<file path="src/rtl/voice_pkg.sv">
// Shared types and helpers for the voice scheduler slice.
package voice_pkg;

  localparam int NW_DEF = 7;
  localparam int VW_DEF = 7;

  typedef enum logic [1:0] {
    IDLE   = 2'd0,
    SCAN   = 2'd1,
    COMMIT = 2'd2
  } state_t;

  // A note-on carrying velocity 0 is a note-off in MIDI running-status streams.
  function automatic logic note_on_eff(input logic on, input logic vel_nonzero);
    return on & vel_nonzero;
  endfunction

  // Width of a voice index; never less than one bit.
  function automatic int idx_width(input int n);
    return (n > 1) ? $clog2(n) : 1;
  endfunction

endpackage

</file>
<file path="src/rtl/voice_scheduler_if.sv">
// Note-event handshake between the MIDI byte parser (master) and the scheduler (slave).
interface voice_scheduler_if #(
  parameter int NW = 7,
  parameter int VW = 7
);
  logic          ev_valid;
  logic          ev_ready;
  logic          ev_on;
  logic [NW-1:0] ev_note;
  logic [VW-1:0] ev_vel;

  modport master (output ev_valid, ev_on, ev_note, ev_vel, input ev_ready);
  modport slave  (input ev_valid, ev_on, ev_note, ev_vel, output ev_ready);
endinterface

</file>
<file path="src/rtl/voice_age_tracker.sv">
// Age ranks for the voice bank: rank 0 is the newest voice, rank VOICES-1 the oldest.
// The rank array is a permutation of 0..VOICES-1 at all times.
module voice_age_tracker
  import voice_pkg::*;
#(
  parameter int VOICES = 4,
  localparam int IW = idx_width(VOICES)
) (
  input  logic          clk,
  input  logic          rst_n,
  input  logic          ce,
  input  logic          touch_en,
  input  logic [IW-1:0] touch_idx,
  output logic [IW-1:0] oldest_idx
);

  logic [IW-1:0] r_rank [VOICES];

  // Touching a voice makes it newest; everything younger than it ages by one.
  always_ff @(posedge clk or negedge rst_n) begin
    if (!rst_n) begin
      for (int i = 0; i < VOICES; i++) r_rank[i] <= IW'(i);
    end else if (ce && touch_en) begin
      for (int i = 0; i < VOICES; i++) begin
        if (IW'(i) == touch_idx)
          r_rank[i] <= '0;
        else if (r_rank[i] < r_rank[touch_idx])
          r_rank[i] <= r_rank[i] + 1'b1;
      end
    end
  end

  // Locate the voice holding the oldest rank.
  always_comb begin
    oldest_idx = '0;
    for (int i = 0; i < VOICES; i++) begin
      if (r_rank[i] == IW'(VOICES - 1)) oldest_idx = IW'(i);
    end
  end

endmodule

</file>
<file path="src/rtl/voice_scheduler.sv">
// Voice scheduler: assigns MIDI note events to a bank of synth voices.
// Each accepted event scans the voice table one entry per ce cycle, then commits.
// Optional macro VOICE_STEAL_EN: when defined, a note-on with no match and no free
// voice steals the oldest voice; otherwise it is dropped and ev_drop pulses.
module voice_scheduler
  import voice_pkg::*;
#(
  parameter int VOICES = 4,
  parameter int NW     = NW_DEF,
  parameter int VW     = VW_DEF
) (
  input  logic                 clk,
  input  logic                 rst_n,
  input  logic                 ce,
  input  logic                 all_off,
  voice_scheduler_if.slave     ev,
  output logic [VOICES*NW-1:0] voice_note,
  output logic [VOICES*VW-1:0] voice_vel,
  output logic [VOICES-1:0]    voice_gate,
  output logic [VOICES-1:0]    voice_trig,
  output logic                 ev_drop
);

  localparam int IW = idx_width(VOICES);

  state_t            r_state;
  logic [IW-1:0]     r_idx;
  logic              r_ev_on;
  logic [NW-1:0]     r_ev_note;
  logic [VW-1:0]     r_ev_vel;
  logic              r_match_vld;
  logic [IW-1:0]     r_match_idx;
  logic              r_free_vld;
  logic [IW-1:0]     r_free_idx;
  logic [NW-1:0]     r_note_a [VOICES];
  logic [VW-1:0]     r_vel_a  [VOICES];
  logic [VOICES-1:0] r_gate;
  logic [VOICES-1:0] r_trig;
`ifndef VOICE_STEAL_EN
  logic              r_drop;
`endif

  logic              w_tgt_vld;
  logic [IW-1:0]     w_tgt_idx;
  logic [IW-1:0]     w_oldest_idx;
  logic              w_touch;
  logic              w_last;

  assign ev.ev_ready = (r_state == IDLE) && !all_off;
  assign w_last      = (r_idx == IW'(VOICES - 1));

  // Commit target: retrigger beats a free voice, a free voice beats the oldest.
  // Without stealing, an all-busy table leaves w_tgt_vld low and nothing is written.
  always_comb begin
    w_tgt_vld = 1'b1;
    w_tgt_idx = r_free_idx;
    if (r_match_vld) begin
      w_tgt_idx = r_match_idx;
    end else if (!r_free_vld) begin
      w_tgt_idx = w_oldest_idx;
`ifndef VOICE_STEAL_EN
      w_tgt_vld = 1'b0;
`endif
    end
  end

  assign w_touch = ce && !all_off && (r_state == COMMIT) && r_ev_on && w_tgt_vld;

  voice_age_tracker #(.VOICES(VOICES)) u_age (
    .clk        (clk),
    .rst_n      (rst_n),
    .ce         (ce),
    .touch_en   (w_touch),
    .touch_idx  (w_tgt_idx),
    .oldest_idx (w_oldest_idx)
  );

  // Event FSM and voice table; pulses clear every clk so they stay one clk wide.
  always_ff @(posedge clk or negedge rst_n) begin
    if (!rst_n) begin
      r_state     <= IDLE;
      r_idx       <= '0;
      r_ev_on     <= 1'b0;
      r_ev_note   <= '0;
      r_ev_vel    <= '0;
      r_match_vld <= 1'b0;
      r_match_idx <= '0;
      r_free_vld  <= 1'b0;
      r_free_idx  <= '0;
      r_gate      <= '0;
      r_trig      <= '0;
      for (int i = 0; i < VOICES; i++) begin
        r_note_a[i] <= '0;
        r_vel_a[i]  <= '0;
      end
`ifndef VOICE_STEAL_EN
      r_drop      <= 1'b0;
`endif
    end else begin
      r_trig <= '0;
`ifndef VOICE_STEAL_EN
      r_drop <= 1'b0;
`endif
      if (ce) begin
        if (all_off) begin
          r_gate  <= '0;
          for (int i = 0; i < VOICES; i++) r_vel_a[i] <= '0;
          r_state <= IDLE;
        end else begin
          case (r_state)
            IDLE: begin
              if (ev.ev_valid) begin
                r_ev_on     <= note_on_eff(ev.ev_on, |ev.ev_vel);
                r_ev_note   <= ev.ev_note;
                r_ev_vel    <= ev.ev_vel;
                r_idx       <= '0;
                r_match_vld <= 1'b0;
                r_free_vld  <= 1'b0;
                r_state     <= SCAN;
              end
            end
            SCAN: begin
              if (!r_match_vld && r_gate[r_idx] && (r_note_a[r_idx] == r_ev_note)) begin
                r_match_vld <= 1'b1;
                r_match_idx <= r_idx;
              end
              if (!r_free_vld && !r_gate[r_idx]) begin
                r_free_vld <= 1'b1;
                r_free_idx <= r_idx;
              end
              if (w_last) r_state <= COMMIT;
              else        r_idx   <= r_idx + 1'b1;
            end
            COMMIT: begin
              if (r_ev_on) begin
                if (w_tgt_vld) begin
                  r_note_a[w_tgt_idx] <= r_ev_note;
                  r_vel_a[w_tgt_idx]  <= r_ev_vel;
                  r_gate[w_tgt_idx]   <= 1'b1;
                  r_trig[w_tgt_idx]   <= 1'b1;
                end else begin
`ifndef VOICE_STEAL_EN
                  r_drop <= 1'b1;
`endif
                end
              end else if (r_match_vld) begin
                r_gate[r_match_idx]  <= 1'b0;
                r_vel_a[r_match_idx] <= '0;
              end
              r_state <= IDLE;
            end
            default: r_state <= IDLE;
          endcase
        end
      end
    end
  end

  for (genvar g = 0; g < VOICES; g++) begin : g_out
    assign voice_note[g*NW +: NW] = r_note_a[g];
    assign voice_vel[g*VW +: VW]  = r_vel_a[g];
  end

  assign voice_gate = r_gate;
  assign voice_trig = r_trig;
`ifdef VOICE_STEAL_EN
  assign ev_drop = 1'b0;
`else
  assign ev_drop = r_drop;
`endif

endmodule
</file>
<file path="src/flat_wrapper.sv">
// flat-port wrapper written by rule: the top's interface ports become plain ports
module voice_scheduler_flat import voice_pkg::*;
#(
  parameter int VOICES = 4,
  parameter int NW     = NW_DEF,
  parameter int VW     = VW_DEF
)
  (clk, rst_n, ce, all_off, voice_note, voice_vel, voice_gate, voice_trig, ev_drop, ev_ev_valid, ev_ev_on, ev_ev_note, ev_ev_vel, ev_ev_ready);
  voice_scheduler_if #(.NW(NW), .VW(VW)) ev_i ();
  input  logic clk;
  input  logic rst_n;
  input  logic ce;
  input  logic all_off;
  output logic [VOICES*NW-1:0] voice_note;
  output logic [VOICES*VW-1:0] voice_vel;
  output logic [VOICES-1:0] voice_gate;
  output logic [VOICES-1:0] voice_trig;
  output logic ev_drop;
  input wire logic [$bits(ev_i.ev_valid)-1:0] ev_ev_valid;
  input wire logic [$bits(ev_i.ev_on)-1:0] ev_ev_on;
  input wire logic [$bits(ev_i.ev_note)-1:0] ev_ev_note;
  input wire logic [$bits(ev_i.ev_vel)-1:0] ev_ev_vel;
  output wire logic [$bits(ev_i.ev_ready)-1:0] ev_ev_ready;
  assign ev_i.ev_valid = ev_ev_valid;
  assign ev_i.ev_on = ev_ev_on;
  assign ev_i.ev_note = ev_ev_note;
  assign ev_i.ev_vel = ev_ev_vel;
  assign ev_ev_ready = ev_i.ev_ready;
  voice_scheduler #(.VOICES(VOICES), .NW(NW), .VW(VW)) u_core (.clk(clk), .rst_n(rst_n), .ce(ce), .all_off(all_off), .ev(ev_i), .voice_note(voice_note), .voice_vel(voice_vel), .voice_gate(voice_gate), .voice_trig(voice_trig), .ev_drop(ev_drop));
endmodule
</file>
<file path="config.mk">
export PLATFORM = asap7
export DESIGN_NAME = voice_scheduler_flat
export DESIGN_NICKNAME = d
export VERILOG_FILES = /design/src/rtl/voice_pkg.sv /design/src/rtl/voice_scheduler_if.sv /design/src/rtl/voice_age_tracker.sv /design/src/rtl/voice_scheduler.sv /design/src/flat_wrapper.sv
export SDC_FILE = /design/constraint.sdc
export NUM_CORES = 1
export LEC_CHECK = 0
export CORE_UTILIZATION = 60
export CORNER = TC
export DETAILED_ROUTE_END_ITERATION = 10
export DONT_BUFFER_PORTS = 1
export HOLD_SLACK_MARGIN = 3.0
export PLACE_DENSITY = 0.86
export SLEW_MARGIN = 15
export SYNTH_ARGS = -nofsm -noshare
export SYNTH_HDL_FRONTEND = slang
export SYNTH_SLANG_ARGS = --single-unit
</file>
<file path="constraint.sdc">
# times in ps, capacitances in fF
create_clock -name clk -period 470 [get_ports clk]
set_input_delay 47 -clock clk [delete_from_list [all_inputs] [get_ports clk]]
set_output_delay 47 -clock clk [all_outputs]
set_load 2 [all_outputs]
</file>
==> qor.txt, run 1 <==
WP data arrival: 479 ps
maximum VDD drop: 4.10 mV
cell mode on critical path: OAI21x1
drt drc: 0
Net Switching: 0.000440 W
Final ANT Viol Nets: 0
Worst-Skew Late Latency: 67 ps
CTS Buf Count: 9
leading area contributor after synthesis: DFFASRHQNx1
GP Congestion: 0.578
max-cap viol count: 0
post-synthesis sequential area ratio: 46.0%
core area: 131 µm²
crit-path cells: OA211x2 > OAI21x1 > OAI21x1 > NAND2x2 > OR2x2 > INVx2 > NAND2x1 > OA21x2
part of the power in registers: 38.3%
drt total wl: 1600 µm
fraction of registers with async set or reset after synthesis: 100%
cell count after synthesis: 579
die area: 185 µm²
final period utilization: 91.2%
Final setup viols: 0
Slew HR: 22.0%
CP max stage cell: DFFASRHQNx1
HP Class: in -> reg
DP HPWL: 1150 µm
wire per inst: 2.05 µm
Synth Flop Type: DFFASRHQNx1
Yosys cell types: 39
number of global-route vias before repair: 5173
Die X: 13.6 µm
crit-path max cell delay: 104 ps
Clock power frac: 13.4%
status: complete, no violations
Syn Area/Cell: 0.140 µm²
largest net degree at the start of global routing: 99
top cells by area, synth: DFFASRHQNx1 (46%), OA21x2 (12%), NAND2x1 (5.6%), OAI21x1 (4.8%), INVx1 (4.7%)
setup skew after layout: 4.42 ps
Initial Util: 61.7%
Post-CTS Setup Inserts: 0
final setup TNS: 0 ps
power share of the combinational group: 48.2%
Peak Freq: 2330 MHz
die height: 13.6 µm
startpoint type of the worst setup path: flop
via count: 5545
reg2reg start: u_core.r_match_vld
Post-Synthesis Cell Area: 80.8 µm²
Root Driver: BUFx4
Top Ports: 86
share of layout cells above drive strength 1: 29.4%
Avg Vias per Cell: 7.12
crit path launch: u_core.r_match_vld
Lkg Pwr: 59.6 nW
Pwr Total: 0.00104 W
H-Tree Level Count: 3
critical path start-end classification: reg -> reg
Net Sw Frac: 42.1%
first-pass GRT wire length: 2510 µm
unrepaired setup endpoints after global routing: no
Clock Path Buffers: 2
port bufs: 0
Fill cells: 654
Worst-path clk slew: 27 ps
Slew @ Worst Pin: 250 ps
WP data required: 520 ps
Rows: 42
Synth-to-Final Area Change: 9.74%
Tmin final: 429 ps
synthesized flop and latch total: 98
n_diodes: 0
Hold Violations, Final: 0
PwrDens: 11800 nW/µm²
worst-path maximum fanout: 23
aggregate global-route resource usage: 10.8%
First DRT Iteration DRCs: 127
CTS tree: built
yosys warns: 1
CTS sink cnt: 98
Internal Power: 0.000604 W
synth cell count leaders: DFFASRHQNx1 (98), OA21x2 (98), INVx1 (86)
drt first pass iters: 4
NumNets Final: 710
Worst Setup End Kind: flop
hold_sp: ev_ev_valid
fin. max-slew vios: 0
top cell type's share of synthesized area: 46.0%
total gr overflow: 0
area by class of cell:
class	count	area, µm²	area share [%]
timing repair buffer	43	3.31	3.73
clock buffer	13	1.44	1.63
tap	84	2.45	2.76
clock inverter	3	0.262	0.296
inverter	89	3.99	4.50
sequential	98	37.1	41.9
multi-input combinational	351	35.8	40.4
tie	98	4.29	4.83
cells by family after synthesis:
kind of cell    Yosys count  share of synthesized area, %
buf+inv                 129                          9.69
compound gates          222                          29.6
flops                    98                          46.0
other cells               1                        0.0541
simple gates            126                          14.1
xor+xnor                  3                         0.595
sequential cells by signal, indices dropped and copies added, names as in the netlist, 2 cells and up:
signal,cells
u_core.r_ev_note,7
u_core.voice_trig,4
u_core.u_age.r_rank,8
u_core.r_free_idx,2
u_core.voice_note,28
u_core.r_state,2
u_core.r_match_idx,2
u_core.voice_vel,28
u_core.r_idx,2
u_core.voice_gate,4
u_core.r_ev_vel,7
power groups by stage:
stage	registers (W)	logic [W]	clock network (W)
after CTS	0.000399	0.000501	0.000141
after global placement	0.000404	0.000468	0
after global routing	0.000405	0.000526	0.000149
after detailed placement	0.000405	0.000476	0
final	0.000400	0.000503	0.000140
after floorplan	0.000361	0.000491	0
cells in the final DEF, fill, tap and decap left out, drive strengths merged, types with 2 or more instances in the layout:
cell type   n
BUF        56
TIEHI      98
AOI211      5
AOI21      18
AO21       36
OR3        14
XOR2        3
AO32        2
OA21       98
OR2         7
DFFASRHQN  98
AND5        2
AOI22       3
OR4         3
OAI22       2
OAI21      33
NOR2       28
AND3       10
AND4        2
OA211      22
AND2        7
INV        92
NAND2      53
OA22        2
layer usage:
layer  track usage, %  share of wire, %  vias up  routed length [µm]
M1                  -                 -     2035                   -
M2               22.5                31     3046                 496
M3               22.8                52      388                 830
M4               4.02                12       76                 193
M5               3.88               4.7        0                  75
M6                  0                 0        0                   0
M7                  0                 0        -                   0
critical path: cells and delay by family, from the launching register on:
| family | cells | cell delay, ps |
|---|---|---|
| AND/OR/NAND/NOR | 3 | 103 |
| buffers and inverters | 1 | 40 |
| AO/OA/AOI/OAI | 4 | 159 |
| flip-flops | 1 | 104 |
metrics by stage:
stage / instance area [µm²] / setup WS [ps] / hold slack (ps) / instances / utilization (%)
floorplan: 85.1 / 131 / 20.3 / 676 / -
global placement: 84.1 / 62.6 / 29.2 / 725 / 64.2
detailed placement: 84.1 / 51.7 / 28.2 / 725 / 64.2
CTS: 88.6 / 48.3 / 4.54 / 777 / 67.6
global route: 88.7 / 28.3 / 3.81 / 779 / 67.7
finish: 88.7 / 41.5 / 8.04 / 779 / 67.7
final timing paths:
| kind | endpoint | slack (ps) | cells past startpoint |
|---|---|---|---|
| hold reg to reg | u_core.voice_vel[5] | 57 | 1 |
| setup / recovery | u_core.voice_note[15] | 41 | 8 |
| setup reg to reg | u_core.voice_note[15] | 41 | 8 |
| min in group asynchronous | u_core.voice_vel[18] | 10 | 3 |
| max in group asynchronous | u_core.u_age.r_rank[3] | 316 | 3 |
| hold / removal | u_core.r_match_vld | 8 | 3 |
what timing repair did:
item                                   4_1_cts  5_1_grt
setup endpoints to repair                    0        0
hold buffers                                36        2
endpoints found under the hold margin      122       17
No activity file was read; power rests on OpenSTA's default activity.
==> run 2, diff against run 1 <==
--- a/config.mk
+++ b/config.mk
@@ -5,6 +5,7 @@
 export SDC_FILE = /design/constraint.sdc
 export NUM_CORES = 1
 export LEC_CHECK = 0
+export ABC_AREA = 1
 export CORE_UTILIZATION = 60
 export CORNER = TC
 export DETAILED_ROUTE_END_ITERATION = 10
==> run 2 against run 1 <==
  * The flow now finishes with violations (max-slew violations)
  * Routed wire length is 17% higher
  * Critical endpoint is now u_core.u_age.r_rank[2]
  * Clock power is essentially flat
  * Combinational power grew 5.6%
  * Highest routed layer unchanged
  * Sequential share of layout area decreased by 2.9 points
  * Worst setup slack improved by 7.8 ps
==> qor.txt, run 2 <==
status: complete, but fails checks
failing checks: max-slew violations
n_diodes: 0
most frequent cells in the layout: INVx1 (118), AO21x1 (116), DFFASRHQNx1 (98), TIEHIx1 (98), NAND2x1 (78)
CP max stage cell: DFFASRHQNx1
Worst-Skew Late Latency: 69 ps
Worst-path clk slew: 31 ps
Yosys cell types: 36
Worst Setup End Kind: flop
synthesized flop and latch total: 98
Clock Path Buffers: 2
Lkg Pwr: 64.5 nW
max-cap viol count: 0
Synth-to-Final Area Change: 9.31%
largest net degree at the start of global routing: 99
H-Tree Level Count: 3
CTS sink cnt: 98
Fill cells: 762
Hold Violations, Final: 0
port bufs: 0
total gr overflow: 0
worst-path maximum fanout: 10
wire per inst: 2.13 µm
CTS Buf Count: 9
share of layout cells above drive strength 1: 12.7%
NumNets Final: 800
final setup TNS: 0 ps
startpoint type of the worst setup path: flop
Slew @ Worst Pin: 323 ps
top cell type's share of synthesized area: 42.6%
GP Congestion: 0.587
via count: 6324
WP buf/inv: 3
Synth Flop Type: DFFASRHQNx1
xor-xnor portion of the synthesized cell area: 0.736%
drt total wl: 1860 µm
DP HPWL: 1370 µm
Simple-Gate Fraction of Synth Area: 22.5%
aggregate global-route resource usage: 11.7%
cell count after synthesis: 676
compound-gate portion of the synthesized area: 24.1%
crit-path max cell delay: 82 ps
final core occ: 66.9%
critical path start-end classification: reg -> reg
Root Driver: BUFx4
Top Family by Delay on Critical Path: compound AO/OA/AOI/OAI gates
CTS tree: built
First DRT Iteration DRCs: 233
Post-Synthesis Cell Area: 87.2 µm²
fin. max-slew vios: 13
crit-path cells: INVx2 > AOI21x1 > INVx1 > OAI21x1 > NOR2x1 > OAI21x1 > AND3x1 > INVx2 > AOI21x1 > NAND2x1 > NAND2x2
Final ANT Viol Nets: 0
Place WS: 52.0 ps
Final setup viols: 0
Tmin final: 421 ps
maximum VDD drop: 4.05 mV
first-pass GRT wire length: 2900 µm
fraction of registers with async set or reset after synthesis: 100%
post-synthesis adder-cell area fraction: 0%
core area: 142 µm²
top cells by area, synth: DFFASRHQNx1 (43%), AO21x1 (12%), NAND2x1 (7.8%), INVx1 (5.9%), AND3x1 (4.9%)
WP data arrival: 471 ps
drt first pass iters: 6
number of global-route vias before repair: 5763
PwrDens: 9600 nW/µm²
unrepaired setup endpoints after global routing: no
setup skew after layout: 5.06 ps
most common cell after layout, fill and taps aside: INVx1
Top Ports: 86
Initial Util: 61.2%
Die X: 14.1 µm
Slew HR: -1.09%
die height: 14.1 µm
main combinational cell family by area after synthesis: compound AO/OA/AOI/OAI gates
HP Class: in -> reg
drt drc: 0
Avg Vias per Cell: 7.24
final period utilization: 89.5%
yosys warns: 1
Peak Freq: 2380 MHz
most frequent cell after synthesis: INVx1
placed cells: 834
die area: 198 µm²
synth cell count leaders: INVx1 (118), AO21x1 (116), DFFASRHQNx1 (98)
Syn Area/Cell: 0.129 µm²
leading area contributor after synthesis: DFFASRHQNx1
post-synthesis sequential area ratio: 42.6%
Final WS setup: 49.3 ps
Rows: 44
WP data required: 521 ps
non-filler cells, final: 873
## run 2: cell count changes in the layout (fill, tap and decap cells not counted), moves of 6 or more
cell,delta
OA211x2,-20
AOI21x1,+6
AND3x1,+39
NAND2x1,+26
AO21x1,+80
NAND3x1,+12
OAI21x1,-12
INVx1,+32
OA21x2,-83
NOR2x1,+10
INVx2,+10
OR3x1,-11
AOI22x1,+19
BUFx2,-17
## run 2: power breakdown
group | internal (W) | total (W) | leakage, nW | switching (W)
Clock | 0.0000560 | 0.000142 | 2.13 | 0.0000865
Combinational | 0.000177 | 0.000531 | 47.7 | 0.000353
Sequential | 0.000214 | 0.000242 | 14.6 | 0.0000286
## run 2: kinds of logic after synthesis
group / count (synthesis)
flip-flops: 98
buffers and inverters: 164
other: 1
XOR/XNOR: 4
AND/OR/NAND/NOR: 204
AO/OA/AOI/OAI: 205
## run 2: worst paths after layout
kind | startpoint | slack [ps] | to | cells past startpoint
min in group asynchronous | rst_n | 8 | u_core.u_age.r_rank[2] | 3
setup reg to reg | u_core.r_match_vld | 49 | u_core.u_age.r_rank[2] | 11
max in group asynchronous | rst_n | 285 | u_core.u_age.r_rank[1] | 3
hold reg to reg | u_core.voice_vel[3] | 57 | u_core.voice_vel[3] | 1
hold / removal | ev_ev_vel[6] | 7 | u_core.r_ev_vel[6] | 3
setup / recovery | u_core.r_match_vld | 49 | u_core.u_age.r_rank[2] | 11
## run 2: final cells by class
type	count	area (µm²)	share of cell area, %
clock buffer	11	1.30	1.36
clock inverter	5	0.437	0.459
inverter	133	6.12	6.42
multi-input combinational	413	41.3	43.3
sequential	98	37.1	39.0
tap	88	2.57	2.69
tie	98	4.29	4.50
timing repair buffer	27	2.19	2.29
## run 2: what timing repair did
item                                   4_1_cts  5_1_grt
hold buffers                                21        2
endpoints found under the hold margin      116        6
setup buffers                                0        0
## run 2: tightest hold or removal path, delay by kind of cell
kind                   cells  cell delay, ps
AND/OR/NAND/NOR            1              15
buffers and inverters      1              15
AO/OA/AOI/OAI              1              17
## run 2: stage by stage
step	power (W)	hold slack, ps	cell area, µm²
after floorplan	0.000722	20.3	91.5
after global placement	0.000754	29.7	91.8
after detailed placement	0.000763	28.8	91.8
after CTS	0.000912	5.75	95.2
after global routing	0.000947	3.20	95.3
final	0.000916	7.09	95.3
## run 2: per-layer routing
| metal | vias to the layer above | wire [µm] | global-route usage [%] |
|---|---|---|---|
| M2 | 3412 | 603 | 26.3 |
| M5 | 0 | 75 | 3.74 |
| M6 | 0 | 0 | 0 |
| M3 | 551 | 919 | 24.1 |
| M1 | 2287 | - | - |
| M4 | 74 | 262 | 3.22 |
| M7 | - | 0 | 0 |
==> run 3, diff against run 2 <==
--- a/config.mk
+++ b/config.mk
@@ -6,12 +6,14 @@
 export NUM_CORES = 1
 export LEC_CHECK = 0
 export ABC_AREA = 1
+export CORE_MARGIN = 1.5
 export CORE_UTILIZATION = 60
 export CORNER = TC
 export DETAILED_ROUTE_END_ITERATION = 10
 export DONT_BUFFER_PORTS = 1
 export HOLD_SLACK_MARGIN = 3.0
 export PLACE_DENSITY = 0.86
+export SETUP_SLACK_MARGIN = 5.0
 export SLEW_MARGIN = 15
 export SYNTH_ARGS = -nofsm -noshare
 export SYNTH_HDL_FRONTEND = slang
==> run 3 against run 2 <==
  * The run now ends clean
  * Power up 0.98%
  * Routed wire length up 2.2%
  * Sequential power about the same
  * Clock power up 6%
  * Count of clock-buffer cells in the layout up 1
  * Worst hold slack worse by 2.4 ps
  * Largest power group unchanged
  * Final area up 0.15%
  * Final cell count down 0.23%
  * Largest cell class unchanged
  * Critical path type unchanged
  * Critical endpoint is now u_core.u_age.r_rank[3]
==> qor.txt, run 3 (synthesis gave the netlist of run 2 again) <==
status: complete, no violations
CTS sink cnt: 98
Lkg Pwr: 64.4 nW
Place WS: 53.6 ps
PwrDens: 9680 nW/µm²
drt drc: 0
unrepaired setup endpoints after global routing: no
WP data arrival: 485 ps
via count: 6293
Clock power frac: 16.4%
Rows: 44
final setup TNS: 0 ps
die height: 15.1 µm
power share of the combinational group: 57.3%
Net Sw Frac: 50.6%
drt total wl: 1900 µm
drt first pass iters: 3
CP max stage cell: DFFASRHQNx1
most common cell after layout, fill and taps aside: INVx1
setup skew after layout: 5.42 ps
crit-path cells: OAI21x1 > AOI21x1 > OAI21x1 > NOR2x2 > AND2x4 > INVx3 > OAI21x1 > NAND2x1 > NAND2x2
Hold Violations, Final: 0
FF/Latch Area: 37.1 µm²
first-pass GRT wire length: 2990 µm
final period utilization: 89.8%
core area: 143 µm²
Tmin final: 422 ps
Levels on crit path: 9
Final setup viols: 0
GP Congestion: 0.581
NumNets Final: 798
critical path start-end classification: reg -> reg
Initial Util: 61.0%
Worst-Skew Late Latency: 68 ps
Worst Setup End Kind: flop
Avg Vias per Cell: 7.23
Slew @ Worst Pin: 156 ps
fin area: 95.5 µm²
number of global-route vias before repair: 5837
WP buf/inv: 1
CTS tree: built
maximum VDD drop: 3.57 mV
n_diodes: 0
HP Class: in -> async
Internal Power: 0.000456 W
WP data required: 534 ps
worst-path maximum fanout: 17
final core occ: 66.7%
largest net degree at the start of global routing: 99
R2R cell count: 9
part of the power in registers: 26.4%
H-Tree Level Count: 3
wire per inst: 2.18 µm
worst hold slack: 4.65 ps
Post-CTS Setup Inserts: 0
CTS Buf Count: 9
Peak Freq: 2370 MHz
max-cap viol count: 0
die area: 227 µm²
port bufs: 0
Slew HR: 51.1%
Clock Path Buffers: 2
Placement Cell Area: 91.8 µm²
Fill cells: 720
total gr overflow: 0
Final ANT Viol Nets: 0
Net Switching: 0.000468 W
aggregate global-route resource usage: 10.3%
startpoint type of the worst setup path: flop
Top Ports: 86
Synth-to-Final Area Change: 9.48%
DP HPWL: 1400 µm
Final WS setup: 48.1 ps
crit-path max cell delay: 91 ps
most frequent cells in the layout: INVx1 (118), AO21x1 (116), DFFASRHQNx1 (98), TIEHIx1 (98), NAND2x1 (78)
fin. max-slew vios: 0
Worst-path clk slew: 29 ps
share of layout cells above drive strength 1: 12.5%
Top Family by Delay on Critical Path: compound AO/OA/AOI/OAI gates
First DRT Iteration DRCs: 162
cell mode on critical path: OAI21x1
multi-input logic area: 41.3 µm²
Root Driver: BUFx4
Die X: 15.1 µm
run 3: worst paths after layout:
kind,startpoint,endpoint,slack (ps)
worst max-delay path,u_core.u_age.r_rank[1],u_core.u_age.r_rank[3],48
worst min-delay path,rst_n,u_core.voice_note[22],5
worst max register to register,u_core.u_age.r_rank[1],u_core.u_age.r_rank[3],48
worst min register to register,u_core.voice_vel[25],u_core.voice_vel[25],58
max in group asynchronous,rst_n,u_core.u_age.r_rank[0],371
min in group clk,ev_ev_vel[6],u_core.r_ev_vel[6],8
run 3: layout make-up:
type | count | share of cell area [%]
clock buffer | 12 | 1.60
clock inverter | 4 | 0.580
inverter | 133 | 6.41
multi-input combinational | 413 | 43.2
sequential | 98 | 38.9
tap | 88 | 2.69
tie | 98 | 4.49
timing repair buffer | 25 | 2.08
run 3: power by group through the flow:
stage / Sequential, W / Clock (W) / Combinational [W]
2_1_floorplan: 0.000241 / 0 / 0.000481
3_3_place_gp: 0.000248 / 0 / 0.000507
3_5_place_dp: 0.000249 / 0 / 0.000515
4_1_cts: 0.000243 / 0.000152 / 0.000526
5_1_grt: 0.000245 / 0.000160 / 0.000552
6_report: 0.000244 / 0.000151 / 0.000530
run 3: routing by layer:
layer | up-vias | global-route usage, % | wire length (µm)
M7 | - | 0 | 0
M6 | 0 | 0 | 0
M5 | 0 | 2.87 | 70
M4 | 77 | 3.67 | 277
M3 | 523 | 21.8 | 968
M2 | 3410 | 21.8 | 585
M1 | 2283 | - | -
run 3: timing repair:
| action | 4_1_cts | 5_1_grt |
|---|---|---|
| hold buffers | 21 | 0 |
| setup endpoints to repair | 0 | 0 |
| hold endpoints to repair | 116 | 0 |
run 3: stage by stage:
stage / power (W) / std cells
after detailed placement: 0.000765 / 834
after global placement: 0.000755 / 834
final: 0.000925 / 871
after CTS: 0.000922 / 871
after floorplan: 0.000722 / 773
after global routing: 0.000958 / 871
